File: config.mk
export PLATFORM = asap7
export DESIGN_NAME = fdse_shift_bank
export DESIGN_NICKNAME = d
export VERILOG_FILES = /design/src/rtl/fdse_shift_bank.sv
export SDC_FILE = /design/constraint.sdc
export NUM_CORES = 1
export LEC_CHECK = 0
export BUFFER_PORTS_ARGS = -buffer_cell BUFx2_ASAP7_75t_R
export CORE_MARGIN = 2
export CORE_UTILIZATION = 46
export CORNER = TC
export CTS_CLUSTER_DIAMETER = 50
export DETAILED_ROUTE_END_ITERATION = 6
export GPL_TIMING_DRIVEN = 0
export PLACE_DENSITY = 0.67
export SLEW_MARGIN = 5
export SYNTH_ARGS = -nofsm -noshare
export SYNTH_HDL_FRONTEND = slang
export SYNTH_SLANG_ARGS = --single-unit
File: constraint.sdc
# times in ps, capacitances in fF
create_clock -name C -period 570 [get_ports C]
set_input_delay 85.5 -clock C [delete_from_list [all_inputs] [get_ports C]]
set_output_delay 85.5 -clock C [all_outputs]
set_load 2 [all_outputs]
File: src/rtl/fdse_shift_bank.sv
// fdse_shift_bank: WIDTH-bit, DEPTH-stage clock-enabled shift register.
// It has an asynchronous clear, a synchronous set, a tap with a clamped
// address, and a fill tracker. It is a multi-bit successor to the FDSE
// primitive and is intended for SRL-style delay lines.
module fdse_shift_bank #(
  parameter int unsigned      WIDTH         = 8,
  parameter int unsigned      DEPTH         = 16,
  parameter int unsigned      AW            = (DEPTH > 1) ? $clog2(DEPTH) : 1,
  parameter logic [WIDTH-1:0] INIT          = {WIDTH{1'b0}},
  parameter logic             IS_C_INVERTED = 1'b0,
  parameter logic             IS_D_INVERTED = 1'b0,
  parameter logic             IS_S_INVERTED = 1'b0
) (
  input  logic             C,
  input  logic             CLR,
  input  logic             CE,
  input  logic             S,
  input  logic [WIDTH-1:0] D,
  input  logic [AW-1:0]    A,
  output logic [WIDTH-1:0] Q,
  output logic [WIDTH-1:0] Q_LAST,
  output logic             FILLED
);

  localparam int unsigned    CW       = $clog2(DEPTH + 1);
  localparam logic [CW-1:0]  CNT_FULL = CW'(DEPTH);
  localparam logic [AW-1:0]  TAP_MAX  = AW'(DEPTH - 1);

  // The power-up contents come from INIT. A clear always forces zero, not INIT.
  logic [WIDTH-1:0] stage_q [DEPTH] = '{default: INIT};
  logic [WIDTH-1:0] stage_d [DEPTH];
  logic [CW-1:0]    cnt_q = '0;
  logic [CW-1:0]    cnt_d;

  logic             clk_s;
  logic             set_s;
  logic [WIDTH-1:0] din_s;
  logic [AW-1:0]    tap_idx_s;

  // Inversion parameters are folded in once, so the logic below only sees
  // an active-high set and a rising edge.
  assign clk_s = C ^ IS_C_INVERTED;
  assign set_s = S ^ IS_S_INVERTED;
  assign din_s = D ^ {WIDTH{IS_D_INVERTED}};

  // Next-state: set overrides shift, shift overrides hold.
  always_comb begin
    stage_d = stage_q;
    cnt_d   = cnt_q;
    if (set_s) begin
      for (int k = 0; k < DEPTH; k++) begin
        stage_d[k] = {WIDTH{1'b1}};
      end
      cnt_d = CNT_FULL;
    end else if (CE) begin
      stage_d[0] = din_s;
      for (int k = 1; k < DEPTH; k++) begin
        stage_d[k] = stage_q[k-1];
      end
      if (cnt_q == CNT_FULL) begin
        cnt_d = cnt_q;
      end else begin
        cnt_d = cnt_q + CW'(1);
      end
    end else begin
      stage_d = stage_q;
      cnt_d   = cnt_q;
    end
  end

  // State register: the clear acts on its level, and while it is high it
  // masks every active edge.
  always_ff @(posedge clk_s or posedge CLR) begin
    if (CLR) begin
      for (int k = 0; k < DEPTH; k++) begin
        stage_q[k] <= '0;
      end
      cnt_q <= '0;
    end else begin
      stage_q <= stage_d;
      cnt_q   <= cnt_d;
    end
  end

  // Tap address clamp: an address past the last stage reads the last stage
  // instead of indexing out of range.
  always_comb begin
    tap_idx_s = A;
    if (A > TAP_MAX) begin
      tap_idx_s = TAP_MAX;
    end else begin
      tap_idx_s = A;
    end
  end

  assign Q      = stage_q[tap_idx_s];
  assign Q_LAST = stage_q[DEPTH-1];
  assign FILLED = (cnt_q == CNT_FULL);

endmodule

==> reports/results.md <==
• **hold slack final** 8.52 ps
• **most common cell in the synthesized netlist** NAND2x1_ASAP7_75t_R
• **largest cells by area after synthesis** DFFASRHQNx1_ASAP7_75t_R, NAND2x1_ASAP7_75t_R, AND2x2_ASAP7_75t_R
• **Final setup viols** 0
• **DR vias** 7893
• **net switching power of the design** 0.183 mW
• **fraction of final layout cells with drive strength greater than 1** 34.8%
• **critical setup path kind** primary input to output pin
• **Synth Register Bits** 133
• **global routing usage on M3** 16.1%
• **Tightest Hold Check Type** primary input to async pin
• **M4 Usage GRT** 1.82%
• **CTS hold repair buffers** 0
• **maximum clock path buffer count** 2
• **post-layout minimum cycle time** 386 ps
• **busiest grt layer** M2
• **Distinct cells, synth** 24
• **Comb power frac** 13.2%
• **number of max-slew violations in the final report** 0
• **Final Routed Wirelength** 2.52 mm
• **run status** finished, final reports clean
• **library cell occupying the most area in the post-synthesis netlist** DFFASRHQNx1_ASAP7_75t_R
• **data required time at the worst endpoint** 485 ps
• **ANT cells** 0
• **final period utilization** 67.7%
• **warning count from the yosys run** 1
• **total negative slack** 0 ps
• **sequential element share of the synthesized area** 44.8%
• **post-CTS setup buffers** 0
• **row cnt** 57
• **internal power component** 0.406 mW
• **Post-Syn Instances** 837
• **area growth from synthesis to layout** 16.1%
• **cell area after synthesis** 112 sq um
• **Std-Cell Core Area** 239 sq um
• **die outline area** 385 sq um
• **total global routing track utilization** 7.96%
• **prevailing post-synth register cell** DFFASRHQNx1_ASAP7_75t_R
• **M2 demand-to-capacity share in global routing** 19.2%
• **power density relative to cell area** 4520 mW/mm^2
• **post-synth top area share** 44.8%
• **DRC** 0
• **Critical R2R Capture** cnt_q[2]
• **detailed placement HPWL** 1.88 mm
• **CTS Sinks** 133
• **TritonCTS clock tree** built
• **worst IR drop on VDD** 0.00173 V
• **logic depth of the worst register-to-register path** 4
• **Nets** 1035
• **switching share of power** 31.1%
• **slew at the pin closest to its max-slew limit** 113 ps
• **biggest fanout along the worst timing path** 10
• **number of failing hold endpoints at the final stage** 0
• **Worst slew margin** 64.6%
• **final standard cell utilization of the core** 54.5%
• **pin count of the biggest net entering global routing** 56
• **nature of the critical path startpoint** primary input
• **clock root cell** BUFx4_ASAP7_75t_R
• **Worst-path clk slew** 20 ps
• **count of buffers from port buffering** 29
• **Resize count post-CTS** 0
• **chip width** 19.6 microns
• **fill cell total of the finished layout** 1354
• **initial core utilization** 47.0%
• **TritonRoute pass-1 iters** 4
• **RSZ-0062 raised after global routing** no
• **vias per cell** 6.89
• **Detail Route Antenna Nets** 0
• **FMAX** 2590 MHz
• **first-iteration detailed-routing DRC count** 241
• **number of H-tree branching levels** 4
• **io pins** 33
• **share of total power in the clock network** 46.2%
• **leakage power of the design** 110 nW
• **internal reg-to-reg setup slack** 371 ps
• **via count of the first global-routing pass** 7090
• **wire length of the first global-routing pass** 3.92 mm
• **clock skew after layout** 7.35 ps
• **kind of end point of the critical path** output pin
• **Die Span Y** 19.6 microns
• **aggregate global routing overflow** 0
• **syn avg cell area** 0.134 sq um
• **Critical R2R Launch** cnt_q[0]
• **critical path arrival** 300 ps
• **clock network latency to the later pin of the worst-skew pair** 88 ps
• **sequential power share** 40.6%
• **proportion of synthesized flip-flops having asynchronous set or reset** 100%
• **most frequent cells after synthesis** NAND2x1_ASAP7_75t_R, DFFASRHQNx1_ASAP7_75t_R, AND2x2_ASAP7_75t_R, AO21x1_ASAP7_75t_R, INVx1_ASAP7_75t_R
• **last weighted congestion value of the routability-driven placer** 0.567
• **max-capacitance violation count** 0
• **post-DR wirelength/cell** 2.20 microns
• **number of buffers created by CTS** 17
==> cells in the final DEF (no fill, tap or decap), types with 6 or more instances in the layout <==
cell type	instances
OA33x2_ASAP7_75t_R	16
BUFx10_ASAP7_75t_R	16
NAND2x1_ASAP7_75t_R	187
INVx1_ASAP7_75t_R	76
AO21x1_ASAP7_75t_R	120
BUFx12f_ASAP7_75t_R	6
OR3x1_ASAP7_75t_R	9
BUFx3_ASAP7_75t_R	6
AND2x4_ASAP7_75t_R	8
DFFASRHQNx1_ASAP7_75t_R	133
TIEHIx1_ASAP7_75t_R	133
AND2x2_ASAP7_75t_R	129
OA211x2_ASAP7_75t_R	65
BUFx2_ASAP7_75t_R	88
NOR2x1_ASAP7_75t_R	8
==> power groups by stage <==
stage | combinational [mW] | sequential, mW | clock, mW
2_1_floorplan | 0.0616 | 0.247 | 0
3_3_place_gp | 0.0750 | 0.249 | 0
3_5_place_dp | 0.0771 | 0.245 | 0
4_1_cts | 0.0773 | 0.240 | 0.274
5_1_grt | 0.0812 | 0.239 | 0.285
6_report | 0.0776 | 0.239 | 0.273
==> per-layer routing <==
| metal | share of wire [%] | wire, microns |
|---|---|---|
| M3 | 50 | 1270 |
| M6 | 0 | 0 |
| M4 | 8.0 | 201 |
| M2 | 40 | 1000 |
| M7 | 0 | 0 |
| M5 | 2.0 | 51 |
==> registers in the layout, indices dropped and copies added, names as in the netlist <==
signal and flops:
cnt_q 5, Q_LAST 8, stage_q 120
==> cell type report <==
cell class                 count  area [sq um]  share of cell area [%]
multi-input combinational    553          52.0                    39.8
sequential                   133          50.4                    38.6
buffer                        72          6.59                    5.05
tie                          133          5.82                    4.46
inverter                      78          3.47                    2.66
clock buffer                  18          3.44                    2.64
tap                          114          3.32                    2.55
timing repair buffer          31          2.99                    2.29
clock inverter                14          2.49                    1.91
==> worst max-delay path: stages <==
cell and delay, ps:
BUFx2_ASAP7_75t_R 22, INVx1_ASAP7_75t_R 19, BUFx2_ASAP7_75t_R 35, OA211x2_ASAP7_75t_R 45
OA33x2_ASAP7_75t_R 45, AND2x4_ASAP7_75t_R 23, BUFx2_ASAP7_75t_R 21
==> per-stage QoR <==
step / std cells / power (mW) / instance area [sq um] / worst slack, ps
3_3_place_gp: 1112 / 0.324 / 124 / 1.39
5_1_grt: 1146 / 0.605 / 131 / 178
2_1_floorplan: 969 / 0.309 / 118 / 126
4_1_cts: 1146 / 0.591 / 131 / 185
3_5_place_dp: 1114 / 0.323 / 125 / 187
6_report: 1146 / 0.590 / 131 / 184
==> worst max path at each step <==
stage | start | end | slack (ps) | depth (start not counted)
CTS | Q_LAST[5] | Q[5] | 185 | 5
detailed placement | A[0] | Q[2] | 187 | 7
floorplan | CLR | Q_LAST[0] | 126 | 1
global route | Q_LAST[5] | Q[5] | 178 | 5
global placement | CLR | stage_q[63] | 1 | 2
finish | A[0] | Q[6] | 184 | 7
==> cell families after synthesis <==
logic type,share of synthesized area (%)
xor gates and xnor gates,0.285
and+or+nand+nor,27.5
AOI/OAI and AO/OA,18.5
other,0.0389
DFF,44.8
buffers and inverters,8.91
Note: power is estimated with default switching activity, not from simulation.
